**src/rtl/spi_pkg.sv**
```systemverilog
// Shared constants and state encoding for the SPI master receive path.
package spi_pkg;

  localparam int SPI_DATA_WIDTH = 8;
  localparam int SPI_BYTE_CNT_W = 3;

  localparam bit BIT_ORDER_MSB_FIRST = 1'b1;
  localparam bit BIT_ORDER_LSB_FIRST = 1'b0;

  typedef enum logic [1:0] {
    RX_IDLE  = 2'd0,
    RX_SHIFT = 2'd1,
    RX_DONE  = 2'd2
  } rx_state_e;

endpackage

```
**src/rtl/spi_rx_hold_buf.sv**
```systemverilog
// One-entry valid/ready holding register for received words, with sticky overrun flag.
module spi_rx_hold_buf
  import spi_pkg::*;
#(
  parameter int W = SPI_DATA_WIDTH
) (
  input  logic         i_clk,
  input  logic         i_rst,
  input  logic         load,
  input  logic [W-1:0] load_data,
  input  logic         clr_overrun,
  input  logic         ready,
  output logic [W-1:0] data,
  output logic         vd,
  output logic         overrun
);

  // Handshake: a word transfers on any cycle with vd=1 and ready=1; vd and
  // data are held unchanged until then. A load in the same cycle as a
  // transfer replaces the word; a load while the slot is full and not being
  // drained is dropped and flags overrun.
  always_ff @(posedge i_clk) begin
    if (i_rst) begin
      data    <= '0;
      vd      <= 1'b0;
      overrun <= 1'b0;
    end else begin
      if (load) begin
        if (!vd || ready) begin
          data <= load_data;
          vd   <= 1'b1;
        end else begin
          overrun <= 1'b1;
        end
      end else if (vd && ready) begin
        vd <= 1'b0;
      end
      if (clr_overrun) begin
        overrun <= 1'b0;
      end
    end
  end

endmodule

```
**src/rtl/spi_rx_shift_reg.sv**
```systemverilog
// SPI master receive shifter: samples MISO on sample-edge strobes, assembles
// words, counts a multi-word frame and hands words to a holding register.
module spi_rx_shift_reg
  import spi_pkg::*;
#(
  parameter int DATA_WIDTH = SPI_DATA_WIDTH,
  parameter int BYTE_CNT_W = SPI_BYTE_CNT_W,
  parameter bit MSB_FIRST  = BIT_ORDER_MSB_FIRST
) (
  input  logic                  i_clk,
  input  logic                  i_rst,
  input  logic                  i_rx_start,
  input  logic [BYTE_CNT_W-1:0] i_num_bytes,
  input  logic                  i_sample_edge,
  input  logic                  i_miso,
  input  logic                  i_rx_ready,
  output logic [DATA_WIDTH-1:0] o_rx_parallel,
  output logic                  o_rx_vd,
  output logic                  o_rx_busy,
  output logic                  o_rx_done,
  output logic                  o_overrun,
  output logic [2:0]            o_bit_count,
  output logic [BYTE_CNT_W-1:0] o_byte_count
);

  localparam int BIT_CNT_W = (DATA_WIDTH > 1) ? $clog2(DATA_WIDTH) : 1;
  localparam logic [BIT_CNT_W-1:0] LAST_BIT = BIT_CNT_W'(DATA_WIDTH - 1);

  rx_state_e               state_q, state_d;
  logic [DATA_WIDTH-1:0]   sr_q, sr_next;
  logic [BIT_CNT_W-1:0]    bit_cnt_q;
  logic [BYTE_CNT_W-1:0]   byte_cnt_q;
  logic [BYTE_CNT_W-1:0]   len_q;
  logic                    start_take;
  logic                    shift_en;
  logic                    word_done;
  logic                    last_word;

  assign start_take = (state_q == RX_IDLE) && i_rx_start;
  assign shift_en   = (state_q == RX_SHIFT) && i_sample_edge;
  assign word_done  = shift_en && (bit_cnt_q == LAST_BIT);
  assign last_word  = (byte_cnt_q == len_q);

  // sr_next already contains the bit being sampled, so it is the completed word.
  always_comb begin
    if (MSB_FIRST == BIT_ORDER_LSB_FIRST) begin
      sr_next = {i_miso, sr_q[DATA_WIDTH-1:1]};
    end else begin
      sr_next = {sr_q[DATA_WIDTH-2:0], i_miso};
    end
  end

  always_ff @(posedge i_clk) begin
    if (i_rst) begin
      state_q <= RX_IDLE;
    end else begin
      state_q <= state_d;
    end
  end

  always_comb begin
    state_d   = state_q;
    o_rx_busy = 1'b0;
    o_rx_done = 1'b0;
    case (state_q)
      RX_IDLE: begin
        if (i_rx_start) begin
          state_d = RX_SHIFT;
        end
      end
      RX_SHIFT: begin
        o_rx_busy = 1'b1;
        if (word_done && last_word) begin
          state_d = RX_DONE;
        end
      end
      RX_DONE: begin
        o_rx_done = 1'b1;
        state_d   = RX_IDLE;
      end
      default: begin
        state_d = RX_IDLE;
      end
    endcase
  end

  // Counters hold their final values after DONE until the next start clears them.
  always_ff @(posedge i_clk) begin
    if (i_rst) begin
      sr_q       <= '0;
      bit_cnt_q  <= '0;
      byte_cnt_q <= '0;
      len_q      <= '0;
    end else if (start_take) begin
      len_q      <= i_num_bytes;
      bit_cnt_q  <= '0;
      byte_cnt_q <= '0;
    end else if (shift_en) begin
      sr_q <= sr_next;
      if (bit_cnt_q == LAST_BIT) begin
        bit_cnt_q <= '0;
        if (!last_word) begin
          byte_cnt_q <= byte_cnt_q + 1'b1;
        end
      end else begin
        bit_cnt_q <= bit_cnt_q + 1'b1;
      end
    end
  end

  assign o_bit_count  = 3'(bit_cnt_q);
  assign o_byte_count = byte_cnt_q;

  spi_rx_hold_buf #(
    .W (DATA_WIDTH)
  ) u_hold (
    .i_clk       (i_clk),
    .i_rst       (i_rst),
    .load        (word_done),
    .load_data   (sr_next),
    .clr_overrun (start_take),
    .ready       (i_rx_ready),
    .data        (o_rx_parallel),
    .vd          (o_rx_vd),
    .overrun     (o_overrun)
  );

endmodule

```
**config.mk**
```make
export PLATFORM = asap7
export DESIGN_NAME = spi_rx_shift_reg
export DESIGN_NICKNAME = d
export VERILOG_FILES = /design/src/rtl/spi_pkg.sv /design/src/rtl/spi_rx_hold_buf.sv /design/src/rtl/spi_rx_shift_reg.sv
export SDC_FILE = /design/constraint.sdc
export NUM_CORES = 1
export LEC_CHECK = 0
export BUFFER_PORTS_ARGS = -buffer_cell BUFx2_ASAP7_75t_R
export CORE_ASPECT_RATIO = 0.75
export CORE_MARGIN = 0.5
export CORE_UTILIZATION = 35
export CORNER = BC
export CTS_BUF_LIST = BUFx2_ASAP7_75t_R BUFx4_ASAP7_75t_R BUFx8_ASAP7_75t_R
export CTS_CLUSTER_SIZE = 30
export DETAILED_ROUTE_END_ITERATION = 10
export GPL_TIMING_DRIVEN = 0
export PLACE_DENSITY = 0.59
export SYNTH_ARGS = -nofsm -noshare
export SYNTH_HDL_FRONTEND = slang
export SYNTH_HIERARCHICAL = 1
export SYNTH_MINIMUM_KEEP_SIZE = 0
export SYNTH_SLANG_ARGS = --single-unit
```
**constraint.sdc**
```tcl
# times in ps, capacitances in fF
create_clock -name i_clk -period 420 [get_ports i_clk]
set_input_delay 21 -clock i_clk [delete_from_list [all_inputs] [get_ports i_clk]]
set_output_delay 21 -clock i_clk [all_outputs]
set_load 1 [all_outputs]
```
==> results of run 1 <==
[state kept, by name, indices dropped and copies added, names as in the netlist]
signal	count
len_q	3
o_bit_count	3
o_byte_count	3
sr_q	7
state_q	2
u_hold/data	8
u_hold/overrun	1
u_hold/vd	1
[power breakdown]
part,leakage [nW],internal (mW),switching [mW]
logic,9.06,0.0103,0.0102
registers,4.59,0.104,0.00251
clock network,0.130,0.00987,0.0288
[cells in the final DEF (no fill, tap or decap)]
cell	count
OR4x1	1
OR2x2	2
BUFx2	34
DFFHQNx1	28
OA211x2	18
AND4x2	1
NOR3x1	1
BUFx6f	1
OR4x2	1
NAND2x1	17
OR3x1	2
INVx4	1
OA21x2	5
AO21x2	2
AND5x2	1
NAND3x1	1
AND3x1	7
AND5x1	1
AND2x2	4
INVx1	30
NOR2x1	2
OR3x2	1
OR5x2	1
OAI21x1	1
AO21x1	4
XOR2x2	3
[worst register-to-register path, delay by kind of cell (launching register included)]
family	cells	stage delay (ps)
AO/OA/AOI/OAI	2	45
buffers and inverters	3	55
flip-flops	1	51
AND/OR/NAND/NOR	2	56
[through the flow]
| stage | hold WS (ps) | total power [mW] |
|---|---|---|
| after global placement | 43.4 | 0.130 |
| after CTS | 0.328 | 0.166 |
| after detailed placement | 43.7 | 0.130 |
| after floorplan | 32.1 | 0.126 |
| final | 2.52 | 0.166 |
| after global routing | 0.672 | 0.170 |
[logic make-up after synthesis]
kind of cell | Yosys count | synth area share [%]
AND/OR/NAND/NOR | 43 | 23.9
flip-flops | 28 | 45.6
AO/OA/AOI/OAI | 30 | 18.3
buffers and inverters | 34 | 9.45
XOR/XNOR | 3 | 2.69
[layer usage]
metal / part of all wire [%] / GRT usage [%] / vias up
M6: 0 / 0 / 0
M1: - / - / 519
M5: 2.8 / 1.61 / 0
M4: 8.3 / 2.74 / 14
M2: 45 / 13.2 / 621
M3: 43 / 11.2 / 58
M7: 0 / 0 / -
[path summary, 6_finish.rpt]
path                  start              to  cells past startpoint
max reg2reg      state_q[1]  u_hold/data[3]                      7
min reg2reg  o_bit_count[2]  o_bit_count[2]                      2
min                  i_miso  u_hold/data[0]                      2
max              state_q[1]  u_hold/data[3]                      7
[what timing repair did]
| item | CTS | global route |
|---|---|---|
| endpoints found under the setup margin | 0 | 0 |
| endpoints found under the hold margin | 0 | 3 |
| hold buffers | 0 | 3 |
[cell type report]
| class | instances | area, um^2 | share of cell area (%) |
|---|---|---|---|
| sequential | 28 | 8.16 | 38.0 |
| multi-input combinational | 76 | 8.03 | 37.4 |
| timing repair buffer | 29 | 2.11 | 9.83 |
| inverter | 31 | 1.40 | 6.51 |
| tap | 44 | 1.28 | 5.97 |
| buffer | 3 | 0.292 | 1.36 |
| clock buffer | 3 | 0.219 | 1.02 |
==> summary.txt, run 1 <==
Status
  – Outcome: finished, final reports clean

Synthesis
  – Share of the synthesized area in the top cell type: 45.6%
  – Mapped Avg Cell Area: 0.130 um^2
  – Cells after Synth: 138
  – Ys flop type: DFFHQNx1
  – Cell Area, Synth: 17.9 um^2
  – Post-synth net total: 147
  – Post-synthesis register bit count: 28
  – Synth cell types: 26
  – FFs w/ async S/R, synth: 0%
  – Seq/Total Area, Yosys: 45.6%
  – Most frequent cells after synthesis: 30 x INVx1, 28 x DFFHQNx1, 18 x OA211x2
  – Synth area leader: DFFHQNx1
  – Top post-synthesis cells by area: DFFHQNx1 46%, OA211x2 12%, NAND2x1 8.3%, INVx1 7.3%, AND3x1 3.4%
  – Count leader, synth: INVx1
  – Synth warnings: 33

STA
  – Worst Max-Slew Pin Slew: 64.9 ps
  – Max Slew Vio Count: 0
  – Setup TNS: 0 ps
  – Minimum clock period: 213 ps
  – Final Hold Fails: 0
  – RSZ-0062 raised after global routing: no
  – Relative slew slack: 79.7%
  – Fin worst setup slack: 207 ps
  – Period Utilization, post-route: 50.7%
  – Final setup vio count: 0
  – Clk_skew: 3.31 ps
  – Peak Freq: 4.69 GHz

Drt
  – 1st-pass router iterations: 4
  – Vias/cell: 5.66
  – Post-route ant nets: 0
  – Detailed router's first-iteration violation count: 21
  – DRC violations left: 0
  – Routed vias: 1212
  – M3 WL: 123 um
  – M2 WL: 131 um
  – Routed WL: 288 um
  – M4 Wirelength: 24 um
  – Drt wl/cell: 1.35 um

Setup path
  – Top Family by Delay on Critical Path: simple AND/OR/NAND/NOR gates
  – Worst-path cell chain: INVx1 -> OR5x2 -> INVx4 -> OAI21x1 -> BUFx6f -> NAND2x1 -> OA211x2
  – CP max FO: 10
  – Critical Path Max Stage Delay: 51 ps
  – Critical path capture point type: flip-flop
  – Worst Path Buf+Inv: 3
  – Critical path arrival: 245 ps
  – Worst setup SP type: flip-flop
  – Critical Setup Path Class: flip-flop to flip-flop
  – Worst path required time: 452 ps
  – Critical-path top delay cell: DFFHQNx1
  – R2R Setup Slk: 207 ps

Power and ir drop
  – Pleak: 13.8 nW
  – P per Cell Area: 7700 nW/um^2
  – Worst vdd ir: 2160 uV

Layout
  – Synthesis-to-finish area growth: 20.2%
  – Post-layout util: 44.1%
  – Filler cells: 251
  – Nets: 181
  – Post-route cell area: 21.5 um^2
  – Final Non-Filler Cells: 214
  – Ant diodes: 0
  – Share of cells above drive strength 1: 44.1%

CTS
  – Post-CTS setup buffer count: 0
  – Htree depth: 1
  – CTS tree: built
  – Clock Path Buffers: 2
  – Clk slew on worst S/H paths: 33 ps
  – CTS buffer count: 3
  – Root buf cell: BUFx2
  – Post-CTS Resized: 0
  – Clk sink count: 28
  – Skew-Pair Late Insertion Delay: 38 ps

Global routing
  – GRT Overall Usage: 5.90%
  – First-pass GRT wire length: 498 um
  – Remaining global-route overflow: 0
  – Largest net degree at the start of global routing: 15
  – Vias in the first global route: 1189

Die
  – Die Area: 66.6 um^2
  – Initial Util: 36.7%
  – Num ports: 27
  – Die Height: 7.19 um
  – Placeable core region: 48.8 um^2
  – Rows: 22
  – Die width: 9.26 um

Placed design
  – Port Buf Inserts: 26
  – DP Worst Slack: 208 ps
  – GP Congestion: 0.486
  – Placed cell count: 208
  – HPWL Detailed: 226 um
  – Dpl cell area: 21.1 um^2

Job
  – Maxcap violations: 0

Min path
  – Min-Delay Path Class: primary input to flip-flop
Power figures use the tool's default switching activity.
==> inputs of run 2 (changes only) <==
==> constraint.sdc (replaced) <==
# times in ps, capacitances in fF
create_clock -name i_clk -period 200 [get_ports i_clk]
set_input_delay 10 -clock i_clk [delete_from_list [all_inputs] [get_ports i_clk]]
set_output_delay 10 -clock i_clk [all_outputs]
set_load 1 [all_outputs]
==> run 2 against run 1 <==
Total power up 130%; global-route usage about the same; clock power rose to 2.8 times the previous value; fmax is 9.8% higher; critical path depth shrank 1; die area did not move; setup slack lost 200 ps; combinational power grew 120%; critical path type unchanged.
==> summary.txt, run 2 (same netlist as run 1, synthesis figures left out) <==
Layout
  – Top reg by flops: u_hold/data (unchanged)
  – Commonest cells after routing, fill and taps aside: 38 x BUFx2, 30 x INVx1, 28 x DFFHQNx1, 18 x OA211x2, 17 x NAND2x1 (was 34 x BUFx2, 30 x INVx1, 28 x DFFHQNx1, 18 x OA211x2, 17 x NAND2x1)
  – Nets: 188 (was 181)
  – Register area: 8.16 um^2 (unchanged)
  – Filler cells: 257 (was 251)
  – Regs by FF count: u_hold/data x8, sr_q x7 (unchanged)
  – Area of the multi-input gates: 8.03 um^2 (unchanged)
  – Post-route cell area: 22.3 um^2 (was 21.5 um^2)
  – Number of flip-flops under the largest register name: 8 (unchanged)
  – Synthesis-to-finish area growth: 24.6% (was 20.2%)
  – Ant diodes: 0 (unchanged)
  – Share of cells above drive strength 1: 46.6% (was 44.1%)
  – Commonest non-fill, non-tap cell in the layout: BUFx2 (unchanged)
  – Post-layout util: 45.7% (was 44.1%)

Status
  – Outcome: finished, final reports clean (unchanged)

Setup path
  – Worst Path Buf+Inv: 2 (was 3)
  – Critical path capture point type: flip-flop (unchanged)
  – CP max FO: 10 (unchanged)
  – Worst reg2reg path startpoint: state_q[0] (was state_q[1])
  – Crit path from: state_q[0] (was state_q[1])
  – Critical-path top delay cell: DFFHQNx1 (unchanged)
  – Critical Path Max Stage Delay: 55 ps (was 51 ps)
  – Top Family by Delay on Critical Path: simple AND/OR/NAND/NOR gates (unchanged)
  – Worst-path cell chain: OR5x2 -> INVx4 -> OAI21x1 -> BUFx6f -> NAND2x1 -> OA211x2 (was INVx1 -> OR5x2 -> INVx4 -> OAI21x1 -> BUFx6f -> NAND2x1 -> OA211x2)
  – Critical path arrival: 224 ps (was 245 ps)
  – R2R Setup Slk: 6 ps (was 207 ps)
  – Worst path required time: 230 ps (was 452 ps)
  – Critical Setup Path Class: flip-flop to flip-flop (unchanged)
  – Worst setup SP type: flip-flop (unchanged)

Drt
  – 1st-pass router iterations: 3 (was 4)
  – M4 Wirelength: 18 um (was 24 um)
  – Vias/cell: 5.62 (was 5.66)
  – M2 WL: 140 um (was 131 um)
  – DRC violations left: 0 (unchanged)
  – Detailed router's first-iteration violation count: 27 (was 21)
  – Drt wl/cell: 1.34 um (was 1.35 um)
  – Routed WL: 297 um (was 288 um)
  – Routed vias: 1247 (was 1212)
  – M3 WL: 131 um (was 123 um)
  – Post-route ant nets: 0 (unchanged)

CTS
  – Clk slew on worst S/H paths: 35 ps (was 33 ps)
  – Clk sink count: 28 (unchanged)
  – Clock Path Buffers: 2 (unchanged)
  – Skew-Pair Late Insertion Delay: 38 ps (about the same)
  – Post-CTS Resized: 0 (unchanged)
  – CTS tree: built (unchanged)
  – Root buf cell: BUFx2 (unchanged)
  – CTS buffer count: 3 (unchanged)
  – Htree depth: 1 (unchanged)

Global routing
  – Routing usage on M3: 10.8% (was 11.2%)
  – Most used routing layer: M2 (unchanged)
  – Remaining global-route overflow: 0 (unchanged)
  – Largest net degree at the start of global routing: 16 (was 15)
  – First-pass GRT wire length: 502 um (was 498 um)
  – GRT M2 Usage: 14.1% (was 13.2%)
  – GRT Overall Usage: 5.88% (was 5.90%)
  – Vias in the first global route: 1211 (was 1189)
  – Routing usage on M4: 2.55% (was 2.74%)

Die
  – Die Height: 7.19 um (unchanged)
  – Initial Util: 36.7% (unchanged)
  – Die Area: 66.6 um^2 (unchanged)
  – Placeable core region: 48.8 um^2 (unchanged)
  – Num ports: 27 (unchanged)
  – Rows: 22 (unchanged)
  – Die width: 9.26 um (unchanged)

STA
  – RSZ-0062 raised after global routing: no (unchanged)
  – Period Utilization, post-route: 97.0% (was 50.7%)
  – Final setup vio count: 0 (unchanged)
  – Clk_skew: 3.39 ps (was 3.31 ps)
  – Peak Freq: 5.16 GHz (was 4.69 GHz)
  – Minimum clock period: 194 ps (was 213 ps)
  – Max Slew Vio Count: 0 (unchanged)
  – Hold_ws: 1.36 ps (was 2.52 ps)
  – Final Hold Fails: 0 (unchanged)
  – Relative slew slack: 80.3% (was 79.7%)
  – Worst Max-Slew Pin Slew: 63.0 ps (was 64.9 ps)

Placed design
  – HPWL Detailed: 223 um (was 226 um)
  – Port Buf Inserts: 26 (unchanged)
  – GP Congestion: 0.486 (about the same)
  – Dpl cell area: 21.1 um^2 (unchanged)

Min path
  – Min-Delay Path Class: primary input to flip-flop (unchanged)
  – HP Start: i_num_bytes[1] (was i_miso)

Power and ir drop
  – Worst vdd ir: 5350 uV (was 2160 uV)
  – Pleak: 14.7 nW (was 13.8 nW)
  – P per Cell Area: 16900 nW/um^2 (was 7700 nW/um^2)

Job
  – Maxcap violations: 0 (unchanged)
==> run 2: per-stage QoR <==
step | setup WS [ps] | TNS (ps) | power, mW | instances
2_1_floorplan | 0.120 | 0 | 0.264 | 138
3_3_place_gp | -10.8 | -27.9 | 0.273 | 208
3_5_place_dp | -12.9 | -44.8 | 0.273 | 208
4_1_cts | 0.951 | 0 | 0.378 | 220
5_1_grt | 0.951 | 0 | 0.386 | 222
6_report | 6.06 | 0 | 0.376 | 222
==> run 2: final cells by class <==
type | instances | share of cell area (%)
tap | 44 | 5.76
inverter | 31 | 6.28
clock buffer | 4 | 1.77
buffer | 3 | 1.31
sequential | 28 | 36.6
timing repair buffer | 36 | 12.2
multi-input combinational | 76 | 36.0
==> run 2: where the power goes <==
| group | leakage [nW] | internal (mW) | total (mW) | switching, mW |
|---|---|---|---|---|
| registers | 4.59 | 0.218 | 0.223 | 0.00512 |
| clock network | 0.283 | 0.0433 | 0.107 | 0.0637 |
| logic | 9.84 | 0.0234 | 0.0453 | 0.0220 |
==> run 2: worst paths after layout <==
kind                          to  cells after the start
setup / recovery  u_hold/data[3]                      6
hold / removal          len_q[1]                      3
setup reg to reg  u_hold/data[3]                      6
hold reg to reg   o_bit_count[2]                      2
==> run 2: worst min-delay path: stages <==
cell and delay (ps):
BUFx2 10, BUFx2 12, OA211x2 21
==> run 2: metal layers <==
layer  vias up  part of all wire [%]
M7           -                     0
M4          14                   6.1
M1         534                     -
M6           0                     0
M2         657                    47
M3          42                    44
M5           0                   2.4
==> run 2: what timing repair did <==
item | CTS | global route
setup buffers | 2 | 1
hold endpoints to repair | 6 | 1
pin swaps | 0 | 1
hold buffers | 6 | 1
endpoints found under the setup margin | 8 | 7
==> inputs of run 3 (changes only) <==
--- a/config.mk
+++ b/config.mk
@@ -5,6 +5,7 @@
 export SDC_FILE = /design/constraint.sdc
 export NUM_CORES = 1
 export LEC_CHECK = 0
+export ABC_AREA = 1
 export BUFFER_PORTS_ARGS = -buffer_cell BUFx2_ASAP7_75t_R
 export CORE_ASPECT_RATIO = 0.75
 export CORE_MARGIN = 0.5
==> run 3 against run 2 <==
Cell area up 8.6%; clock skew barely moved; area after synthesis grew 11%; global-route usage decreased by 0.66 points; via count shrank 0.56%; total power shrank 0.11%; final cell count increased by 6.3%; critical path depth stayed put; utilization is 2.5 points lower; clock power is 15% lower; clock-buffer cell count shrank 1; largest cell class is now multi-input combinational cells.
==> summary.txt, run 3 <==
Job
  – Maxcap violations: 0 (unchanged)

Die
  – Initial Util: 35.5% (was 36.7%)
  – Die width: 9.70 um (was 9.26 um)
  – Num ports: 27 (unchanged)
  – Rows: 24 (was 22)
  – Die Area: 73.0 um^2 (was 66.6 um^2)
  – Die Height: 7.53 um (was 7.19 um)
  – Placeable core region: 56.0 um^2 (was 48.8 um^2)

Drt
  – Post-route ant nets: 0 (unchanged)
  – Routed vias: 1240 (was 1247)
  – Vias/cell: 5.25 (was 5.62)
  – Routed WL: 289 um (was 297 um)
  – DRC violations left: 0 (unchanged)
  – 1st-pass router iterations: 2 (was 3)
  – Drt wl/cell: 1.22 um (was 1.34 um)
  – Detailed router's first-iteration violation count: 26 (was 27)

Synthesis
  – Synth cell types: 24 (was 26)
  – Cell Area, Synth: 19.9 um^2 (was 17.9 um^2)
  – FFs w/ async S/R, synth: 0% (unchanged)
  – Mapped Avg Cell Area: 0.134 um^2 (was 0.130 um^2)
  – Ys flop type: DFFHQNx1 (unchanged)
  – Share of the synthesized area in the top cell type: 41.1% (was 45.6%)
  – Synth warnings: 33 (unchanged)
  – Top post-synthesis cells by area: DFFHQNx1 41%, OA21x2 7.7%, NOR2x2 7.3%, OAI21x1 7.0%, INVx1 6.6% (was DFFHQNx1 46%, OA211x2 12%, NAND2x1 8.3%, INVx1 7.3%, AND3x1 3.4%)
  – Post-synth net total: 157 (was 147)
  – Most frequent cells after synthesis: 30 x INVx1, 28 x DFFHQNx1, 15 x OA21x2 (was 30 x INVx1, 28 x DFFHQNx1, 18 x OA211x2)
  – Seq/Total Area, Yosys: 41.1% (was 45.6%)
  – Post-synthesis register bit count: 28 (unchanged)
  – Synth area leader: DFFHQNx1 (unchanged)
  – Cells after Synth: 148 (was 138)
  – Count leader, synth: INVx1 (unchanged)

STA
  – Minimum clock period: 191 ps (was 194 ps)
  – Clk_skew: 3.35 ps (was 3.39 ps)
  – Setup TNS: 0 ps (unchanged)
  – Max Slew Vio Count: 0 (unchanged)
  – Final Hold Fails: 0 (unchanged)
  – Peak Freq: 5.24 GHz (was 5.16 GHz)
  – Final setup vio count: 0 (unchanged)
  – Hold_ws: 0.680 ps (was 1.36 ps)
  – Relative slew slack: 84.0% (was 80.3%)
  – Period Utilization, post-route: 95.3% (was 97.0%)
  – Worst Max-Slew Pin Slew: 51.1 ps (was 63.0 ps)
  – RSZ-0062 raised after global routing: no (unchanged)

Global routing
  – Vias in the first global route: 1249 (was 1211)
  – Largest net degree at the start of global routing: 17 (was 16)
  – First-pass GRT wire length: 510 um (was 502 um)
  – Remaining global-route overflow: 0 (unchanged)
  – GRT Overall Usage: 5.22% (was 5.88%)

Setup path
  – Worst setup SP type: flip-flop (unchanged)
  – Worst path required time: 231 ps (was 230 ps)
  – FF-to-FF End: u_hold/data[4] (was u_hold/data[3])
  – R2R Setup Slk: 9 ps (was 6 ps)
  – Critical path arrival: 221 ps (was 224 ps)
  – Critical-path top delay cell: DFFHQNx2 (was DFFHQNx1)
  – Worst reg2reg path startpoint: state_q[1] (was state_q[0])
  – Critical Setup Path Class: flip-flop to flip-flop (unchanged)
  – Worst Reg-to-Reg Cells: 6 (unchanged)
  – Critical Path Max Stage Delay: 57 ps (was 55 ps)
  – Worst-path cell chain: NAND3x2 -> NOR2x2 -> OAI21x1 -> BUFx6f -> OAI21x1 -> NOR2x2 (was OR5x2 -> INVx4 -> OAI21x1 -> BUFx6f -> NAND2x1 -> OA211x2)
  – CP max FO: 10 (unchanged)
  – Critical path capture point type: flip-flop (unchanged)

Placed design
  – GP Congestion: 0.497 (was 0.486)
  – HPWL Detailed: 225 um (was 223 um)
  – Port Buf Inserts: 26 (unchanged)

Layout
  – Share of cells above drive strength 1: 48.4% (was 46.6%)
  – Commonest non-fill, non-tap cell in the layout: BUFx2 (unchanged)
  – Top reg by flops: u_hold/data (unchanged)
  – Commonest cells after routing, fill and taps aside: 39 x BUFx2, 30 x INVx1, 27 x DFFHQNx1, 15 x OA21x2, 12 x OAI21x1 (was 38 x BUFx2, 30 x INVx1, 28 x DFFHQNx1, 18 x OA211x2, 17 x NAND2x1)
  – Synthesis-to-finish area growth: 21.8% (was 24.6%)
  – Regs by FF count: u_hold/data x8, sr_q x7 (unchanged)
  – Nets: 198 (was 188)
  – Filler cells: 292 (was 257)
  – Ant diodes: 0 (unchanged)
  – Number of flip-flops under the largest register name: 8 (unchanged)

Power and ir drop
  – Psw: 104 uW (was 90.8 uW)
  – Worst vdd ir: 3680 uV (was 5350 uV)
  – Sequential share of power: 59.7% (was 59.5%)
  – Sw Share: 27.8% (was 24.2%)
  – Power consumption: 375 uW (was 376 uW)
  – P per Cell Area: 15500 nW/um^2 (was 16900 nW/um^2)
  – Clock share of power: 24.3% (was 28.5%)
  – Combinational Power Share: 15.9% (was 12.1%)
  – Pleak: 14.8 nW (was 14.7 nW)
  – Int Pwr: 271 uW (was 285 uW)

CTS
  – CTS tree: built (unchanged)
  – Clk slew on worst S/H paths: 37 ps (was 35 ps)
  – Clock Path Buffers: 2 (unchanged)
  – Clk sink count: 28 (unchanged)
  – Skew-Pair Late Insertion Delay: 38 ps (about the same)
  – Htree depth: 1 (unchanged)
  – Root buf cell: BUFx2 (unchanged)
  – CTS buffer count: 3 (unchanged)

Status
  – Outcome: finished, final reports clean (unchanged)

Min path
  – Hold Path Sink: u_hold/data[6] (was len_q[1])
  – Worst hold stages: 4 (was 3)
  – HP Start: i_rst (was i_num_bytes[1])
  – Min-Delay Path Class: primary input to flip-flop (unchanged)
## run 3: power by group through the flow
| stage | registers [mW] | logic (mW) | clock network [mW] |
|---|---|---|---|
| finish | 0.224 | 0.0597 | 0.0913 |
| global route | 0.225 | 0.0624 | 0.0973 |
| CTS | 0.224 | 0.0602 | 0.0940 |
| detailed placement | 0.232 | 0.0560 | 0 |
| global placement | 0.232 | 0.0553 | 0 |
| floorplan | 0.232 | 0.0461 | 0 |
## run 3: worst max-delay path by stage
stage / cells after the start / startpoint / endpoint
CTS: 6 / state_q[1] / u_hold/data[4]
detailed placement: 6 / state_q[1] / u_hold/data[4]
global placement: 6 / state_q[1] / u_hold/data[4]
global route: 6 / state_q[1] / u_hold/data[4]
floorplan: 6 / state_q[1] / u_hold/data[0]
finish: 6 / state_q[1] / u_hold/data[4]
## run 3: repair_timing
item / in CTS / in global routing
endpoints found under the setup margin: 0 / 7
setup buffers: 0 / 0
hold buffers: 10 / 0
endpoints found under the hold margin: 7 / 0
resized for setup: 0 / 1
## run 3: metrics by stage
stage / instances / worst slack [ps] / util (%) / cell area (um^2)
6_report: 236 / 9.34 / 43.2 / 24.2
5_1_grt: 236 / 0.0858 / 43.2 / 24.2
4_1_cts: 236 / 4.22 / 43.2 / 24.2
3_5_place_dp: 222 / 6.29 / 41.4 / 23.2
3_3_place_gp: 222 / 9.35 / 41.4 / 23.2
2_1_floorplan: 148 / 23.8 / - / 19.9
## run 3: area by class of cell
type,instances,area [um^2],share of cell area (%)
flip-flops and latches,28,8.18,33.8
well taps,48,1.40,5.78
inverters,34,1.56,6.45
clock buffers,3,0.219,0.904
clock inverters,1,0.0729,0.301
multi-input cells,84,9.91,41.0
plain buffers,2,0.233,0.964
repair buffers,36,2.62,10.8
## run 3: kinds of logic (layout without fill, tap and decap cells)
kind of cell | count (synthesis) | in the layout | synth area share, %
AND/OR/NAND/NOR | 44 | 44 | 25.9
flip-flops | 28 | 28 | 41.1
buffers and inverters | 36 | 76 | 9.02
XOR/XNOR | 5 | 5 | 4.04
AO/OA/AOI/OAI | 35 | 35 | 20.0
## run 3: routing by layer
| metal | wire length (um) | track usage, % | vias up |
|---|---|---|---|
| M1 | - | - | 534 |
| M7 | 0 | 0 | - |
| M6 | 0 | 0 | 0 |
| M3 | 133 | 9.88 | 44 |
| M2 | 127 | 11.9 | 642 |
| M5 | 13 | 2.34 | 0 |
| M4 | 14 | 1.31 | 20 |
## run 3: critical path: cells and delay by family (launching register included)
family	cells	cell delay [ps]
compound gates	2	32
simple gates	3	64
buf+inv	1	23
flops	1	57
